Note: the PDK is modified. The flow below ran on IHP SG13G2 with a modified .lib file, in which the cells' delays, pin capacitances and power were randomly rescaled. The results are therefore not those of the original IHP SG13G2. The other PDK files (.lef, .gds, wire RC) are unchanged.

**src/rtl/pwr_seq_pkg.sv**
```systemverilog
// pwr_seq_pkg: state encoding and control-pin reset levels shared by the PD sequencer
package pwr_seq_pkg;
  typedef enum logic [3:0] {
    ST_ON, ST_DN_CLK, ST_DN_ISO, ST_DN_RET, ST_DN_RST, ST_DN_PWR,
    ST_OFF, ST_UP_PWR, ST_UP_RST, ST_UP_RET, ST_UP_ISO, ST_UP_CLK
  } seq_state_t;
  localparam logic RST_CLK_EN     = 1'b0;
  localparam logic RST_ISO        = 1'b1;
  localparam logic RST_RET        = 1'b0;
  localparam logic RST_RSTN       = 1'b0;
  localparam logic RST_PWR_ON_REQ = 1'b1;
endpackage

```
**src/rtl/pwr_seq_timer.sv**
```systemverilog
// pwr_seq_timer: loadable down-counter that flags expiry once it reaches zero
module pwr_seq_timer #(
  parameter int W = 8
) (
  input  logic         i_aon_clk,
  input  logic         i_soc_pwr_on_rst,
  input  logic         load_i,
  input  logic [W-1:0] val_i,
  input  logic         dec_i,
  output logic         expired_o
);
  logic [W-1:0] cnt_q, cnt_d;
  // load wins; otherwise count down and park at zero
  always_comb cnt_d = load_i ? val_i : (dec_i && cnt_q != '0) ? cnt_q - W'(1) : cnt_q;
  // count register
  always_ff @(posedge i_aon_clk or posedge i_soc_pwr_on_rst)
    if (i_soc_pwr_on_rst) cnt_q <= '0;
    else cnt_q <= cnt_d;
  assign expired_o = cnt_q == '0;
endmodule

```
**src/rtl/pd_pwr_sequencer.sv**
```systemverilog
// pd_pwr_sequencer: orders clock-gate, isolation, retention, reset and power-switch controls for one domain
module pd_pwr_sequencer
  import pwr_seq_pkg::*;
#(
  parameter int DLY_W = 8,
  parameter int TO_W  = 12
) (
  input  logic             i_aon_clk,
  input  logic             i_soc_pwr_on_rst,
  input  logic             i_sleep_cmd,
  input  logic             i_wake_cmd,
  input  logic             i_pwrgate_en,
  input  logic [DLY_W-1:0] i_step_dly,
  input  logic [TO_W-1:0]  i_ack_timeout,
  input  logic             i_pwr_on_ack,
  input  logic             i_err_clr,
  output logic             o_clk_en,
  output logic             o_iso,
  output logic             o_ret,
  output logic             o_rstn,
  output logic             o_pwr_on_req,
  output logic             o_pd_on,
  output logic             o_busy,
  output logic             o_done,
  output logic             o_err_timeout
);
  seq_state_t state_q, state_d;
  logic mode_q, to_en_q, err_q;
  logic clk_en_q, iso_q, ret_q, rstn_q, pwr_on_req_q, pd_on_q, busy_q, done_q;
  logic step_chg, step_exp, to_exp, in_wait, ack_ok, timeout, rest_d;
  assign step_chg = state_d != state_q;
  assign in_wait  = state_q inside {ST_DN_PWR, ST_UP_PWR};
  assign ack_ok   = (state_q == ST_UP_PWR) == i_pwr_on_ack;
  assign timeout  = in_wait && !ack_ok && to_exp && to_en_q;
  assign rest_d   = state_q inside {ST_ON, ST_OFF};
  pwr_seq_timer #(.W(DLY_W)) u_step (
    .i_aon_clk(i_aon_clk), .i_soc_pwr_on_rst(i_soc_pwr_on_rst),
    .load_i(step_chg), .val_i(i_step_dly), .dec_i(1'b1), .expired_o(step_exp)
  );
  pwr_seq_timer #(.W(TO_W)) u_to (
    .i_aon_clk(i_aon_clk), .i_soc_pwr_on_rst(i_soc_pwr_on_rst),
    .load_i(step_chg), .val_i(i_ack_timeout), .dec_i(in_wait && !ack_ok), .expired_o(to_exp)
  );
  // next state: timed steps advance on step expiry, wait steps on ack or timeout
  always_comb begin
    state_d = state_q;
    case (state_q)
      ST_ON:     if (i_sleep_cmd && !i_wake_cmd) state_d = ST_DN_CLK;
      ST_DN_CLK: if (step_exp) state_d = ST_DN_ISO;
      ST_DN_ISO: if (step_exp) state_d = mode_q ? ST_DN_RET : ST_DN_RST;
      ST_DN_RET: if (step_exp) state_d = ST_DN_RST;
      ST_DN_RST: if (step_exp) state_d = mode_q ? ST_DN_PWR : ST_OFF;
      ST_DN_PWR: state_d = ack_ok ? ST_OFF : timeout ? ST_UP_PWR : ST_DN_PWR;
      ST_OFF:    if (i_wake_cmd) state_d = mode_q ? ST_UP_PWR : ST_UP_RST;
      ST_UP_PWR: if (ack_ok) state_d = ST_UP_RST;
      ST_UP_RST: if (step_exp) state_d = mode_q ? ST_UP_RET : ST_UP_ISO;
      ST_UP_RET: if (step_exp) state_d = ST_UP_ISO;
      ST_UP_ISO: if (step_exp) state_d = ST_UP_CLK;
      ST_UP_CLK: if (step_exp) state_d = ST_ON;
      default:   state_d = ST_UP_PWR;
    endcase
  end
  // state, gating mode latched on leaving ON, timeout arm flag and sticky error (set beats clear)
  always_ff @(posedge i_aon_clk or posedge i_soc_pwr_on_rst)
    if (i_soc_pwr_on_rst) begin
      state_q <= ST_UP_PWR;
      mode_q  <= 1'b1;
      to_en_q <= 1'b0;
      err_q   <= 1'b0;
    end else begin
      state_q <= state_d;
      if (state_q == ST_ON && step_chg) mode_q <= i_pwrgate_en;
      to_en_q <= step_chg ? (i_ack_timeout != '0) : (to_en_q && !timeout);
      err_q   <= timeout || (err_q && !i_err_clr);
    end
  // control pins follow the current step one clock later; untouched pins hold their level
  always_ff @(posedge i_aon_clk or posedge i_soc_pwr_on_rst)
    if (i_soc_pwr_on_rst) begin
      clk_en_q     <= RST_CLK_EN;
      iso_q        <= RST_ISO;
      ret_q        <= RST_RET;
      rstn_q       <= RST_RSTN;
      pwr_on_req_q <= RST_PWR_ON_REQ;
      pd_on_q      <= 1'b0;
      busy_q       <= 1'b1;
      done_q       <= 1'b0;
    end else begin
      clk_en_q     <= state_q == ST_DN_CLK ? 1'b0 : state_q == ST_UP_CLK ? 1'b1 : clk_en_q;
      iso_q        <= state_q == ST_DN_ISO ? 1'b1 : state_q == ST_UP_ISO ? 1'b0 : iso_q;
      ret_q        <= state_q == ST_DN_RET ? 1'b1 : state_q == ST_UP_RET ? 1'b0 : ret_q;
      rstn_q       <= state_q == ST_DN_RST ? 1'b0 : state_q == ST_UP_RST ? 1'b1 : rstn_q;
      pwr_on_req_q <= state_q == ST_DN_PWR ? 1'b0 : state_q == ST_UP_PWR ? 1'b1 : pwr_on_req_q;
      pd_on_q      <= state_q == ST_ON;
      busy_q       <= !rest_d;
      done_q       <= rest_d && busy_q;
    end
  assign o_clk_en      = clk_en_q;
  assign o_iso         = iso_q;
  assign o_ret         = ret_q;
  assign o_rstn        = rstn_q;
  assign o_pwr_on_req  = pwr_on_req_q;
  assign o_pd_on       = pd_on_q;
  assign o_busy        = busy_q;
  assign o_done        = done_q;
  assign o_err_timeout = err_q;
endmodule

```
**config.mk**
```make
export PLATFORM = ihp-sg13g2
export DESIGN_NAME = pd_pwr_sequencer
export DESIGN_NICKNAME = d
export VERILOG_FILES = /design/src/rtl/pwr_seq_pkg.sv /design/src/rtl/pwr_seq_timer.sv /design/src/rtl/pd_pwr_sequencer.sv
export SDC_FILE = /design/constraint.sdc
export NUM_CORES = 1
export LEC_CHECK = 0
export BUFFER_PORTS_ARGS = -buffer_cell sg13g2_buf_1
export CAP_MARGIN = 20
export CORE_MARGIN = 22
export CORE_UTILIZATION = 30
export DETAILED_ROUTE_END_ITERATION = 7
export GPL_TIMING_DRIVEN = 0
export LIB_FILES = /design/modified/sg13g2_stdcell_typ_1p20V_25C.lib
export PLACE_DENSITY = 0.44
export SYNTH_ARGS = -nofsm -noshare
export SYNTH_HDL_FRONTEND = slang
export SYNTH_SLANG_ARGS = --single-unit
```
**constraint.sdc**
```tcl
create_clock -name i_aon_clk -period 1.17 [get_ports i_aon_clk]
set_input_delay 0.117 -clock i_aon_clk [delete_from_list [all_inputs] [get_ports i_aon_clk]]
set_output_delay 0.117 -clock i_aon_clk [all_outputs]
set_load 0.1 [all_outputs]
```
**ihp-sg13g2_excerpts/config.mk**
```make
# Excerpt of ihp-sg13g2/config.mk
# A value set with ?= is a default, which the design's own settings replace.
export DONT_USE_CELLS += \
sg13g2_lgcp_1 \
sg13g2_sighold \
sg13g2_slgcp_1 \
sg13g2_dfrbp_2
export CORE_MARGIN ?= 17.5
export PLACE_DENSITY ?= 0.65
export MIN_ROUTING_LAYER    ?= Metal2
export MAX_ROUTING_LAYER    ?= Metal5
```
**ihp-sg13g2_excerpts/tech.lef**
```lef
# Excerpt of ihp-sg13g2/lef/sg13g2_tech.lef
LAYER Metal2
  TYPE ROUTING ;
  DIRECTION VERTICAL ;
  PITCH 0.48 ;
  WIDTH 0.20 ;
END Metal2
LAYER Metal3
  TYPE ROUTING ;
  DIRECTION HORIZONTAL ;
  PITCH 0.42 ;
  WIDTH 0.20 ;
END Metal3
LAYER Metal4
  TYPE ROUTING ;
  DIRECTION VERTICAL ;
  PITCH 0.48 ;
  WIDTH 0.20 ;
END Metal4
LAYER Metal5
  TYPE ROUTING ;
  DIRECTION HORIZONTAL ;
  PITCH 0.42 ;
  WIDTH 0.20 ;
END Metal5
# Excerpt of ihp-sg13g2/lef/sg13g2_stdcell.lef
SITE CoreSite
  CLASS CORE ;
  SIZE 0.48 BY 3.78 ;
END CoreSite
```
**ihp-sg13g2_excerpts/setRC.tcl**
```tcl
# Excerpt of ihp-sg13g2/setRC.tcl
# kohm/um and pF/um, for estimates until the routed wires are extracted.
set_layer_rc -layer Metal2 -resistance 2.53519E-03 -capacitance 1.69121E-04
set_layer_rc -layer Metal3 -resistance 1.54329E-03 -capacitance 1.82832E-04
set_layer_rc -layer Metal4 -resistance 6.31424E-04 -capacitance 1.66454E-04
set_layer_rc -layer Metal5 -resistance 6.84051E-04 -capacitance 8.57431E-05
set_wire_rc -signal -resistance 2.07259E-03 -capacitance 1.73072E-04
set_wire_rc -clock -resistance 2.48603E-03 -capacitance 1.44812E-04
```
**ihp-sg13g2_excerpts/modified/cells.lib**
```liberty
/* modified .lib: these are not the original PDK's values */
/* An excerpt, not the whole library; the values are the modified ones that the flow read. It holds,
   for a selection of cell families, the type with the most total area after synthesis (run 1). Some
   cells of the worst setup path after synthesis (run 1) are included. Delay tables are given for
   some arcs of that path, cut to the rows and columns near its slews and loads. Where several
   tables fit an arc's edges, the slowest sets its delay; tables that set no delay on this path are
   left out. The other tables are samples, cut to their first index points. Other cells, attributes
   and tables are omitted. */
/* /design/modified/sg13g2_stdcell_typ_1p20V_25C.lib (modified) */
library (sg13g2_stdcell_typ_1p20V_25C) {
  delay_model : table_lookup;
  capacitive_load_unit (1,pf);
  leakage_power_unit : "1pW";
  time_unit : "1ns";
  voltage_unit : "1V";
  nom_voltage : 1.2;
  power_lut_template (POWER_7x7ds1) {
    variable_1 : input_transition_time;
    variable_2 : total_output_net_capacitance;
  }
  lu_table_template (TIMING_DELAY_7x7ds1) {
    variable_1 : input_net_transition;
    variable_2 : total_output_net_capacitance;
  }
  power_lut_template (passive_POWER_7x1ds1) {
    variable_1 : input_transition_time;
  }
  cell (sg13g2_a21oi_1) {
    area : 9.072;
    cell_leakage_power : 136.228;
    pin (Y) {
      direction : "output";
      function : "!((A1*A2)+B1)";
      timing () {
        related_pin : "A1";
        timing_sense : negative_unate;
        timing_type : combinational;
        cell_rise (TIMING_DELAY_7x7ds1) {
          index_1 ("0.0186, 0.0966, 0.174");
          index_2 ("0.001, 0.0234");
          values ( \
            "0.0286152, 0.109009", \
            "0.0443152, 0.128809", \
            "0.0529093, 0.145456" \
          );
        }
      }
    }
    pin (A1) {
      direction : "input";
      capacitance : 0.00274267;
    }
    pin (A2) {
      direction : "input";
      capacitance : 0.00277504;
    }
    pin (B1) {
      direction : "input";
      capacitance : 0.00261924;
    }
  }
  cell (sg13g2_and2_1) {
    area : 9.072;
    cell_leakage_power : 360.538;
    pin (X) {
      direction : "output";
      function : "(A*B)";
      timing () {
        related_pin : "A";
        timing_sense : positive_unate;
        timing_type : combinational;
        cell_rise (TIMING_DELAY_7x7ds1) {
          index_1 ("0.0966, 0.174, 0.3294");
          index_2 ("0.001, 0.0234");
          values ( \
            "0.0650016, 0.111042", \
            "0.0789433, 0.125529", \
            "0.0986476, 0.147158" \
          );
        }
      }
    }
    pin (A) {
      direction : "input";
      capacitance : 0.00249171;
    }
    pin (B) {
      direction : "input";
      capacitance : 0.0024854;
    }
  }
  cell (sg13g2_buf_16) {
    area : 45.36;
    cell_leakage_power : 1731.74;
    pin (X) {
      direction : "output";
      function : "A";
    }
    pin (A) {
      direction : "input";
      capacitance : 0.0160269;
    }
  }
  cell (sg13g2_buf_4) {
    area : 14.5152;
    pin (X) {
      direction : "output";
      function : "A";
      timing () {
        related_pin : "A";
        timing_sense : positive_unate;
        timing_type : combinational;
        cell_fall (TIMING_DELAY_7x7ds1) {
          index_1 ("0.0186, 0.0966, 0.174");
          index_2 ("0.001, 0.0936, 0.156");
          values ( \
            "0.0343445, 0.0696553, 0.0891325", \
            "0.0549148, 0.0907803, 0.110344", \
            "0.0684888, 0.105502, 0.125047" \
          );
        }
      }
    }
    pin (A) {
      direction : "input";
      capacitance : 0.00348002;
    }
  }
  cell (sg13g2_dfrbpq_1) {
    area : 48.9888;
    cell_leakage_power : 842.351;
    pin (Q) {
      direction : "output";
      function : "IQ";
      timing () {
        related_pin : "CLK";
        timing_sense : non_unate;
        timing_type : rising_edge;
        cell_fall (TIMING_DELAY_7x7ds1) {
          index_1 ("0.0186, 0.0966");
          index_2 ("0.001, 0.0234");
          values ( \
            "0.100285, 0.135927", \
            "0.124731, 0.160454" \
          );
        }
      }
    }
    pin (CLK) {
      direction : "input";
      capacitance : 0.00207726;
      internal_power () {
        rise_power (passive_POWER_7x1ds1) {
          index_1 ("0.0186, 0.0966, 0.174");
          values ( \
            "0.00961072, 0.00927463, 0.0092976" \
          );
        }
      }
    }
    pin (D) {
      direction : "input";
      capacitance : 0.00106471;
    }
    pin (RESET_B) {
      direction : "input";
      capacitance : 0.00381499;
    }
    ff (IQ,IQN) {
      clear : "RESET_B'";
      clocked_on : "CLK";
      next_state : "D";
    }
  }
  cell (sg13g2_inv_1) {
    area : 5.4432;
    cell_leakage_power : 133.567;
    pin (Y) {
      direction : "output";
      function : "!(A)";
      timing () {
        related_pin : "A";
        timing_sense : negative_unate;
        timing_type : combinational;
        cell_rise (TIMING_DELAY_7x7ds1) {
          index_1 ("0.0186, 0.0966, 0.174");
          index_2 ("0.001, 0.0234");
          values ( \
            "0.0146009, 0.0602768", \
            "0.0282817, 0.0904391", \
            "0.0351161, 0.114331" \
          );
        }
      }
    }
    pin (A) {
      direction : "input";
      capacitance : 0.00255203;
    }
  }
  cell (sg13g2_mux2_1) {
    area : 18.144;
    cell_leakage_power : 371.972;
    pin (X) {
      direction : "output";
      function : "(!S*A0)+(S*A1)";
      internal_power () {
        related_pin : "S";
        rise_power (POWER_7x7ds1) {
          index_1 ("0.0186, 0.0966, 0.174");
          index_2 ("0.001, 0.0234, 0.039");
          values ( \
            "0.0117998, 0.0122946, 0.0123303", \
            "0.0116811, 0.0121507, 0.0122267", \
            "0.0116405, 0.0120181, 0.0120982" \
          );
        }
      }
    }
    pin (A0) {
      direction : "input";
      capacitance : 0.00255811;
    }
    pin (A1) {
      direction : "input";
      capacitance : 0.00265384;
    }
    pin (S) {
      direction : "input";
      capacitance : 0.00464629;
    }
  }
  cell (sg13g2_mux2_2) {
    area : 19.9584;
    pin (X) {
      direction : "output";
      function : "(!S*A0)+(S*A1)";
      timing () {
        related_pin : "S";
        timing_sense : negative_unate;
        timing_type : combinational;
        when : "(A0 * !A1)";
        cell_fall (TIMING_DELAY_7x7ds1) {
          index_1 ("0.0186, 0.0966, 0.174");
          index_2 ("0.001, 0.0468, 0.078");
          values ( \
            "0.11837, 0.17653, 0.204677", \
            "0.143055, 0.201401, 0.229402", \
            "0.158822, 0.217024, 0.245149" \
          );
        }
      }
    }
    pin (A0) {
      direction : "input";
      capacitance : 0.00255031;
    }
    pin (A1) {
      direction : "input";
      capacitance : 0.00264525;
    }
    pin (S) {
      direction : "input";
      capacitance : 0.00463881;
    }
  }
  cell (sg13g2_nand2_1) {
    area : 7.2576;
    cell_leakage_power : 157.616;
    pin (Y) {
      direction : "output";
      function : "!(A*B)";
    }
    pin (A) {
      direction : "input";
      capacitance : 0.0023376;
    }
    pin (B) {
      direction : "input";
      capacitance : 0.00241228;
    }
  }
  cell (sg13g2_nand4_1) {
    area : 10.8864;
    pin (Y) {
      direction : "output";
      function : "!(A*B*C*D)";
      timing () {
        related_pin : "D";
        timing_sense : negative_unate;
        timing_type : combinational;
        cell_fall (TIMING_DELAY_7x7ds1) {
          index_1 ("0.0186, 0.0966, 0.174");
          index_2 ("0.001, 0.0234");
          values ( \
            "0.0472851, 0.148707", \
            "0.0620126, 0.165291", \
            "0.072105, 0.178659" \
          );
        }
      }
    }
    pin (A) {
      direction : "input";
      capacitance : 0.00232553;
    }
    pin (B) {
      direction : "input";
      capacitance : 0.00243838;
    }
    pin (C) {
      direction : "input";
      capacitance : 0.00245355;
    }
    pin (D) {
      direction : "input";
      capacitance : 0.00242947;
    }
  }
  cell (sg13g2_nor2_1) {
    area : 7.2576;
    cell_leakage_power : 122.727;
    pin (Y) {
      direction : "output";
      function : "!(A+B)";
    }
    pin (A) {
      direction : "input";
      capacitance : 0.00297987;
    }
    pin (B) {
      direction : "input";
      capacitance : 0.00286068;
    }
  }
  cell (sg13g2_nor4_2) {
    area : 21.7728;
    pin (Y) {
      direction : "output";
      function : "!(A+B+C+D)";
      timing () {
        related_pin : "A";
        timing_sense : negative_unate;
        timing_type : combinational;
        cell_rise (TIMING_DELAY_7x7ds1) {
          index_1 ("0.0186, 0.0966, 0.174");
          index_2 ("0.001, 0.0468");
          values ( \
            "0.0867391, 0.301169", \
            "0.106595, 0.321454", \
            "0.119585, 0.33669" \
          );
        }
      }
    }
    pin (A) {
      direction : "input";
      capacitance : 0.0056437;
    }
    pin (B) {
      direction : "input";
      capacitance : 0.00560282;
    }
    pin (C) {
      direction : "input";
      capacitance : 0.00555862;
    }
    pin (D) {
      direction : "input";
      capacitance : 0.00542329;
    }
  }
  cell (sg13g2_o21ai_1) {
    area : 9.072;
    cell_leakage_power : 217.821;
    pin (Y) {
      direction : "output";
      function : "!((A1+A2)*B1)";
      timing () {
        related_pin : "A2";
        timing_sense : negative_unate;
        timing_type : combinational;
        cell_rise (TIMING_DELAY_7x7ds1) {
          index_1 ("0.0186, 0.0966");
          index_2 ("0.001, 0.0234, 0.039");
          values ( \
            "0.0561444, 0.207709, 0.310787", \
            "0.0843815, 0.241912, 0.345327" \
          );
        }
      }
      internal_power () {
        related_pin : "B1";
        rise_power (POWER_7x7ds1) {
          index_1 ("0.0186, 0.0966, 0.174");
          index_2 ("0.001, 0.0234");
          values ( \
            "0.00243386, 0.00317192", \
            "0.00221345, 0.00283272", \
            "0.00242654, 0.00262483" \
          );
        }
      }
    }
    pin (A1) {
      direction : "input";
      capacitance : 0.0028321;
    }
    pin (A2) {
      direction : "input";
      capacitance : 0.0028061;
    }
    pin (B1) {
      direction : "input";
      capacitance : 0.00269609;
    }
  }
  cell (sg13g2_or2_1) {
    area : 9.072;
    cell_leakage_power : 184.981;
    pin (X) {
      direction : "output";
      function : "(A+B)";
    }
    pin (A) {
      direction : "input";
      capacitance : 0.00222187;
    }
    pin (B) {
      direction : "input";
      capacitance : 0.00206741;
    }
  }
  cell (sg13g2_or4_2) {
    area : 16.3296;
    pin (X) {
      direction : "output";
      function : "(A+B+C+D)";
      timing () {
        related_pin : "A";
        timing_sense : positive_unate;
        timing_type : combinational;
        cell_fall (TIMING_DELAY_7x7ds1) {
          index_1 ("0.0186, 0.0966, 0.174");
          index_2 ("0.001, 0.0468, 0.078");
          values ( \
            "0.129754, 0.188739, 0.21389", \
            "0.144414, 0.203292, 0.228947", \
            "0.155345, 0.214411, 0.239891" \
          );
        }
      }
    }
    pin (A) {
      direction : "input";
      capacitance : 0.00231113;
    }
    pin (B) {
      direction : "input";
      capacitance : 0.00224562;
    }
    pin (C) {
      direction : "input";
      capacitance : 0.00221715;
    }
    pin (D) {
      direction : "input";
      capacitance : 0.00214025;
    }
  }
  cell (sg13g2_xnor2_1) {
    area : 14.5152;
    cell_leakage_power : 432.383;
    pin (Y) {
      direction : "output";
      function : "!(A^B)";
      timing () {
        related_pin : "A";
        timing_sense : non_unate;
        timing_type : combinational;
        cell_rise (TIMING_DELAY_7x7ds1) {
          index_1 ("0.0186, 0.0966, 0.174");
          index_2 ("0.001, 0.0234");
          values ( \
            "0.0364454, 0.124898", \
            "0.0548983, 0.146451", \
            "0.0663616, 0.165066" \
          );
        }
      }
    }
    pin (A) {
      direction : "input";
      capacitance : 0.00567801;
    }
    pin (B) {
      direction : "input";
      capacitance : 0.00513919;
    }
  }
}
```
Results with the modified .lib:
### Cells and area after synthesis (run 1), for the excerpt's cell types

Instances and area
* dfrbpq_1: number 35, area of all instances 1714.6 um2
* mux2_1: number 20, area of all instances 362.9 um2
* o21ai_1: number 21, area of all instances 190.5 um2
* nor2_1: number 16, area of all instances 116.1 um2
* a21oi_1: number 12, area of all instances 108.9 um2
* nand2_1: number 14, area of all instances 101.6 um2
* xnor2_1: number 7, area of all instances 101.6 um2
* buf_16: number 2, area of all instances 90.7 um2
* inv_1: number 12, area of all instances 65.3 um2
* or2_1: number 7, area of all instances 63.5 um2
* buf_4: number 4, area of all instances 58.1 um2
* and2_1: number 5, area of all instances 45.4 um2
* nand4_1: number 4, area of all instances 43.5 um2
* nor4_2: number 2, area of all instances 43.5 um2
* mux2_2: number 2, area of all instances 39.9 um2
* or4_2: number 1, area of all instances 16.3 um2
* types not in the excerpt (16): number 57, area of all instances 624.2 um2
* total: number 221, area of all instances 3786.7 um2

### Worst setup path after synthesis (run 1), arc by arc

Ideal clock, no wire load.

* kind: reg2reg
* clock arrival at the launching flip-flop: 0.0000 ns

Arcs
* dfrbpq_1: pins CLK -> Q, edge in and out rise -> fall, input slew 0.0000 ns, load 0.0195 pF, arc delay 0.1239 ns
* nor4_2: pins A -> Y, edge in and out fall -> rise, input slew 0.0439 ns, load 0.0124 pF, arc delay 0.1465 ns
* and2_1: pins A -> X, edge in and out rise -> rise, input slew 0.1285 ns, load 0.0082 pF, arc delay 0.0856 ns
* buf_8: pins A -> X, edge in and out rise -> rise, input slew 0.0327 ns, load 0.0214 pF, arc delay 0.0389 ns
* mux2_2: pins S -> X, edge in and out rise -> fall, input slew 0.0137 ns, load 0.0051 pF, arc delay 0.1220 ns
* or4_2: pins A -> X, edge in and out fall -> fall, input slew 0.0294 ns, load 0.0052 pF, arc delay 0.1371 ns
* o21ai_1: pins A2 -> Y, edge in and out fall -> rise, input slew 0.0312 ns, load 0.0025 pF, arc delay 0.0711 ns
* nand4_1: pins D -> Y, edge in and out rise -> fall, input slew 0.0612 ns, load 0.0033 pF, arc delay 0.0660 ns
* buf_4: pins A -> X, edge in and out fall -> fall, input slew 0.0460 ns, load 0.0361 pF, arc delay 0.0550 ns
* buf_16: pins A -> X, edge in and out fall -> fall, input slew 0.0234 ns, load 0.0460 pF, arc delay 0.0404 ns
* mux2_1: pins S -> X, edge in and out fall -> rise, input slew 0.0136 ns, load 0.0011 pF, arc delay 0.0841 ns

* arrival: 0.9706 ns
* required time: 1.0952 ns
* path slack: 0.1247 ns

Results with the modified .lib:
==> results of run 1 <==
## power breakdown
group | switching (mW) | internal (mW)
clock | 0.267 | 0.433
combinational | 1.40 | 2.58
sequential | 0.277 | 2.10
## final timing paths
path | endpoint | cells past startpoint | slack, ps | startpoint
max reg2reg | u_to.cnt_q[5] | 11 | 60 | u_step.cnt_q[2]
min in group asynchronous | state_q[2] | 3 | 220 | i_soc_pwr_on_rst
max | u_to.cnt_q[5] | 11 | 60 | u_step.cnt_q[2]
max in group asynchronous | u_step.cnt_q[4] | 5 | 690 | i_soc_pwr_on_rst
min reg2reg | o_iso | 2 | 180 | o_iso
min | mode_q | 2 | 70 | i_pwrgate_en
## registers in the layout, summed over array words and instances (netlist names)
register	flops
o_busy	1
o_rstn	1
o_clk_en	1
o_pd_on	1
u_step.cnt_q	8
o_ret	1
u_to.cnt_q	12
state_q	4
o_done	1
o_iso	1
to_en_q	1
o_pwr_on_req	1
o_err_timeout	1
mode_q	1
## critical path, delay by kind of cell (launching register included)
family / cells / cell delay [ps]
DFF: 1 / 120
muxes: 2 / 210
and+or+nand+nor: 4 / 430
buffers and inverters: 4 / 180
AOI/OAI and AO/OA: 1 / 100
## per-layer routing
metal	GRT usage, %	part of all wire [%]	vias to the layer above
Metal1	-	-	932
Metal5	0	0	-
Metal4	0	1.1	0
Metal3	6.73	46	18
Metal2	10.6	53	711
## synth_stat cells
cell	instances	area share (%)
or3_2	1	0.38
dfrbpq_1	35	45
buf_2	3	0.72
xor2_1	5	1.9
nor3_2	1	0.43
or4_1	1	0.38
nor4_2	2	1.1
buf_4	4	1.5
a21o_1	3	1.0
buf_1	1	0.19
nand2_1	14	2.7
nand2b_1	7	1.7
xnor2_1	7	2.7
buf_16	2	2.4
or4_2	1	0.43
mux2_2	2	1.1
buf_8	1	0.62
nor2_1	16	3.1
nor2b_1	5	1.2
a21oi_1	12	2.9
and2_1	5	1.2
inv_1	12	1.7
nand3b_1	2	0.67
mux2_1	20	9.6
or3_1	3	1.0
nand4_1	4	1.1
nand3_1	6	1.4
o21ai_1	21	5.0
and3_1	1	0.34
nor3_1	8	1.9
or2_1	7	1.7
nor4_1	9	2.6
## what timing repair did
item | in CTS | in global routing
pin swaps | 4 | 6
endpoints found under the setup margin | 20 | 16
gates resized for setup | 4 | 8
setup buffers | 2 | 7
## area by class of cell
| type | count | area (sq um) |
|---|---|---|
| Fill cell | 809 | 7810 |
| Multi-Input combinational cell | 163 | 1810 |
| Sequential cell | 35 | 1720 |
| Timing Repair Buffer | 55 | 486 |
| Buffer | 11 | 207 |
| Clock buffer | 14 | 167 |
| Inverter | 12 | 65.3 |
## cells by family after synthesis
group	count (synthesis)	synth area share [%]
muxes	22	10.6
and+or+nand+nor	93	23.4
buffers and inverters	23	7.19
AOI/OAI and AO/OA	36	8.91
DFF	35	45.3
xor gates and xnor gates	12	4.60
==> impl_metrics.toml, run 1 <==
[synthesis]
ys_seq_elements = 35
syn_area_per_cell_sq_um = 17.1
synth_area_sq_um = 3790
syn_inst = 221
synth_cell_types = 32
syn-num-nets = 248
yosysSeqAreaShare_pct = 45.3
synth_warnings = 1

[drt]
drt_iter0_markers = 83
metal4_length_um = 81
wire_per_inst_um = 24.4
ant_nets = 0
num_vias = 1661
wl_metal2_mm = 3.77
drt-pass1-iter-count = 4
metal3WireLength_mm = 3.22
drc = 0
via_per_inst = 5.73
routed_wl_mm = 7.08

[timing]
holdWs_ps = 75.0
fin_ws_ps = 58.5
slew_violations = 0
fin_setup_tns_ps = 0
finClkSkew_ps = 3.86
rsz0062_at_grt = "true"
clock.fmax_ghz = 0.900
tightest_slew_ps = 233
drv_fanout = 0
finalHoldViolCount = 0
min_period_ps = 1110
maxSlewHeadroom_pct = 90.7
setup-violations-final = 0
period_share_pct = 95.0

[floorplan]
start_util_pct = 30.9
std_cell_rows = 29
die_x_um = 156
io_pins = 36
taps = 0
core_sq_um = 12300
die-area_sq_um = 24400
dieHeight_um = 156

[clock_tree]
cts_tree = "built"
htree_levels = 3
clock_latency_ps = 110
cts.clk_slew.worst_paths_ps = 20
root_buffer = "buf_4"
cts_buffers = 9
cts_hold_buf = 0
cts.sinks = 35
cts.path.max_buffers = 2

[cells_and_area]
fin_nets = 314
final_common_cell = "buf_1"
fin_area_sq_um = 4450
layout-drive-gt1-share_pct = 11.7
stdcell_count = 290
layout_common_cells = "buf_1 (56), dfrbpq_1 (33), o21ai_1 (21)"
syn2layout_area_growth_pct = 17.6
diodes = 0
fin_util_pct = 36.3

[job]
cap_violations = 0

[grt]
grt_pass1_vias = 1811
grt_pass1_wl_mm = 11.2
antenna_found_initial = 0
grtUsageTotal_pct = 4.22
grt_max_degree = 9
gr-total-overflow = 0

[worst_setup_path]
startpoint_type = "flip-flop"
path_cells = "nor4_2 > and2_1 > buf_8 > mux2_2 > or4_2 > o21ai_1 > nand4_1 > buf_4 > buf_16 > buf_2 > mux2_1"
max_stage_delay_ps = 140
crit_type = "reg2reg"
critPathMaxFanout = 3
worstPathArrival_ps = 1150
cp.required_ps = 1210
cp-end-kind = "flip-flop"
slowest_stage = "or4_2"

[status]
status = "finished, final reports clean"

[placed_design]
dpl_cell_area_sq_um = 4120
gp_congestion = 0.476
post-dp-hpwl_mm = 5.49
dpl_worst_slack_ps = -156
placed_cells = 267
io_buffers = 35

[power]
powerDensity_nw_per_um2 = 1580
total_power_mw = 7.06
vdd_ir_drop_max_uv = 26300
p_leak_nw = 861

[hold_path]
hold_path_class = "in2reg"
Note: power is estimated with default switching activity, not from simulation.
==> inputs of run 2 (changes only) <==
--- a/config.mk
+++ b/config.mk
@@ -16,3 +16,4 @@
 export SYNTH_ARGS = -nofsm -noshare
 export SYNTH_HDL_FRONTEND = slang
 export SYNTH_SLANG_ARGS = --single-unit
+export TNS_END_PERCENT = 1
==> constraint.sdc (replaced) <==
create_clock -name i_aon_clk -period 1.4 [get_ports i_aon_clk]
set_input_delay 0.14 -clock i_aon_clk [delete_from_list [all_inputs] [get_ports i_aon_clk]]
set_output_delay 0.14 -clock i_aon_clk [all_outputs]
set_load 0.1 [all_outputs]
Results with the modified .lib:
==> impl_metrics.toml, run 2 (synthesized netlist as in run 1, its figures left out) <==
[drt]
metal3WireLength_mm = 3.20
wl_metal2_mm = 3.77
routed_wl_mm = 7.00
via_per_inst = 5.78
ant_nets = 0
metal4_length_um = 29
wire_per_inst_um = 24.7
drt-pass1-iter-count = 4
drc = 0
num_vias = 1635
drt_iter0_markers = 67

[cells_and_area]
largest_register_ffs = 12
top_register = "u_to.cnt_q"
diodes = 0
fillers = 813
final_common_cell = "buf_1"
layout_common_cells = "buf_1 (54), dfrbpq_1 (35), o21ai_1 (21)"
layout-drive-gt1-share_pct = 9.19
reg_top3 = "u_to.cnt_q: 12 flops, u_step.cnt_q: 8 flops, state_q: 4 flops"
fin_util_pct = 35.1
syn2layout_area_growth_pct = 13.6
fin_nets = 307

[grt]
grt_use_metal3_pct = 6.73
global_route.peak_usage_layer = "Metal2"
grtUsageTotal_pct = 4.22
grt_pass1_vias = 1801
metal4_usage_pct = 0
grt_pass1_wl_mm = 11.2
gr-total-overflow = 0
antenna_found_initial = 0
grt_max_degree = 9
use_metal2_pct = 10.6

[worst_setup_path]
worstPathArrival_ps = 1320
reg2reg_from = "u_step.cnt_q[4]"
r2r_cells = 11
reg2reg_to = "u_to.cnt_q[7]"
crit_type = "reg2reg"
critPathCapture = "u_to.cnt_q[7]"
cp.required_ps = 1440
startpoint = "u_step.cnt_q[4]"
critPathMaxFanout = 8
cp-end-kind = "flip-flop"
startpoint_type = "flip-flop"
r2r_slack_ps = 120

[timing]
maxSlewHeadroom_pct = 90.7
clock.fmax_ghz = 0.781
finClkSkew_ps = 3.78
min_period_ps = 1280
drv_fanout = 0
fin_setup_tns_ps = 0
rsz0062_at_grt = "false"
setup-violations-final = 0
period_share_pct = 91.4
tightest_slew_ps = 233
slew_violations = 0
finalHoldViolCount = 0

[clock_tree]
cts_tree = "built"
root_buffer = "buf_4"
htree_levels = 3
cts.path.max_buffers = 2
cts_buffers = 9
clock_latency_ps = 110
cts_hold_buf = 0
cts.sinks = 35
cts.clk_slew.worst_paths_ps = 20

[status]
status = "finished, final reports clean"

[floorplan]
start_util_pct = 30.9
std_cell_rows = 29
dieHeight_um = 156
die_x_um = 156
die-area_sq_um = 24400
taps = 0
io_pins = 36
core_sq_um = 12300

[power]
powerDensity_nw_per_um2 = 1250
power_switching_mw = 1.56
p_clk_share_pct = 11.0
seq_power_share_pct = 36.9
sw_frac_of_total_pct = 29.1
vdd_ir_drop_max_uv = 20400
p_leak_nw = 875
intPower_mw = 3.80
p_comb_share_pct = 52.1

[placed_design]
post-dp-hpwl_mm = 5.49
gp_congestion = 0.476
io_buffers = 35

[hold_path]
min_path_cells = 2
hold_path_class = "in2reg"

[job]
cap_violations = 0
-- run 2: cell count changes in the layout (fill, tap and decap cells not counted) --
cell	before	now
buf_2	5	3
buf_16	4	2
dfrbpq_1	33	35
buf_4	14	13
nor4_2	3	2
buf_1	56	54
dfrbpq_2	2	0
nor4_1	8	9
-- run 2: power by group through the flow --
stage / sequential [mW] / clock (mW) / combinational, mW
5_1_grt: 2.02 / 0.651 / 3.01
3_3_place_gp: 1.99 / 0 / 2.75
6_report: 1.98 / 0.589 / 2.79
4_1_cts: 1.98 / 0.606 / 2.82
3_5_place_dp: 1.98 / 0 / 2.82
2_1_floorplan: 2.09 / 0 / 2.24
-- run 2: critical path, stage by stage, from the launching register on --
cell and delay (ps):
dfrbpq_1 140, nor4_2 160, and2_1 90, buf_8 40, mux2_2 130, or4_2 140
o21ai_1 100, nand4_1 90, buf_4 60, buf_16 40, buf_1 100, mux2_1 120
-- run 2: worst min path at each step --
stage / from / to / slack (ps)
global placement: o_iso / o_iso / 180
global route: i_pwrgate_en / mode_q / 100
CTS: i_pwrgate_en / mode_q / 90
floorplan: o_iso / o_iso / 170
finish: i_pwrgate_en / mode_q / 100
detailed placement: o_iso / o_iso / 180
-- run 2: cell type report --
class,count,area (sq um),share of cell area (%)
plain buffers,11,207,4.81
multi-input cells,163,1800,41.8
inverters,12,65.3,1.52
clock buffers,14,167,3.88
repair buffers,48,348,8.10
flip-flops and latches,35,1710,39.9
-- run 2: per-layer routing --
metal   share of wire, %  vias to the layer above
Metal5                 0                        -
Metal3                46                        6
Metal2                54                      709
Metal1                 -                      920
Metal4              0.41                        0
-- run 2: metrics by stage --
| step | instance area, sq um | power (mW) | hold slack (ps) | cells | setup WS (ps) |
|---|---|---|---|---|---|
| final | 4300 | 5.36 | 98.2 | 283 | 120 |
| after global routing | 4300 | 5.69 | 95.8 | 283 | 30.7 |
| after CTS | 4290 | 5.41 | 89.8 | 281 | 67.6 |
| after detailed placement | 4120 | 4.80 | 179 | 267 | 73.7 |
| after global placement | 4040 | 4.74 | 175 | 256 | 215 |
| after floorplan | 3790 | 4.33 | 169 | 221 | 355 |
-- run 2: repair_timing --
action                     in CTS  in global routing
gates resized for setup         0                  0
setup buffers                   0                  2
hold endpoints to repair        0                  0
setup endpoints to repair       0                 15
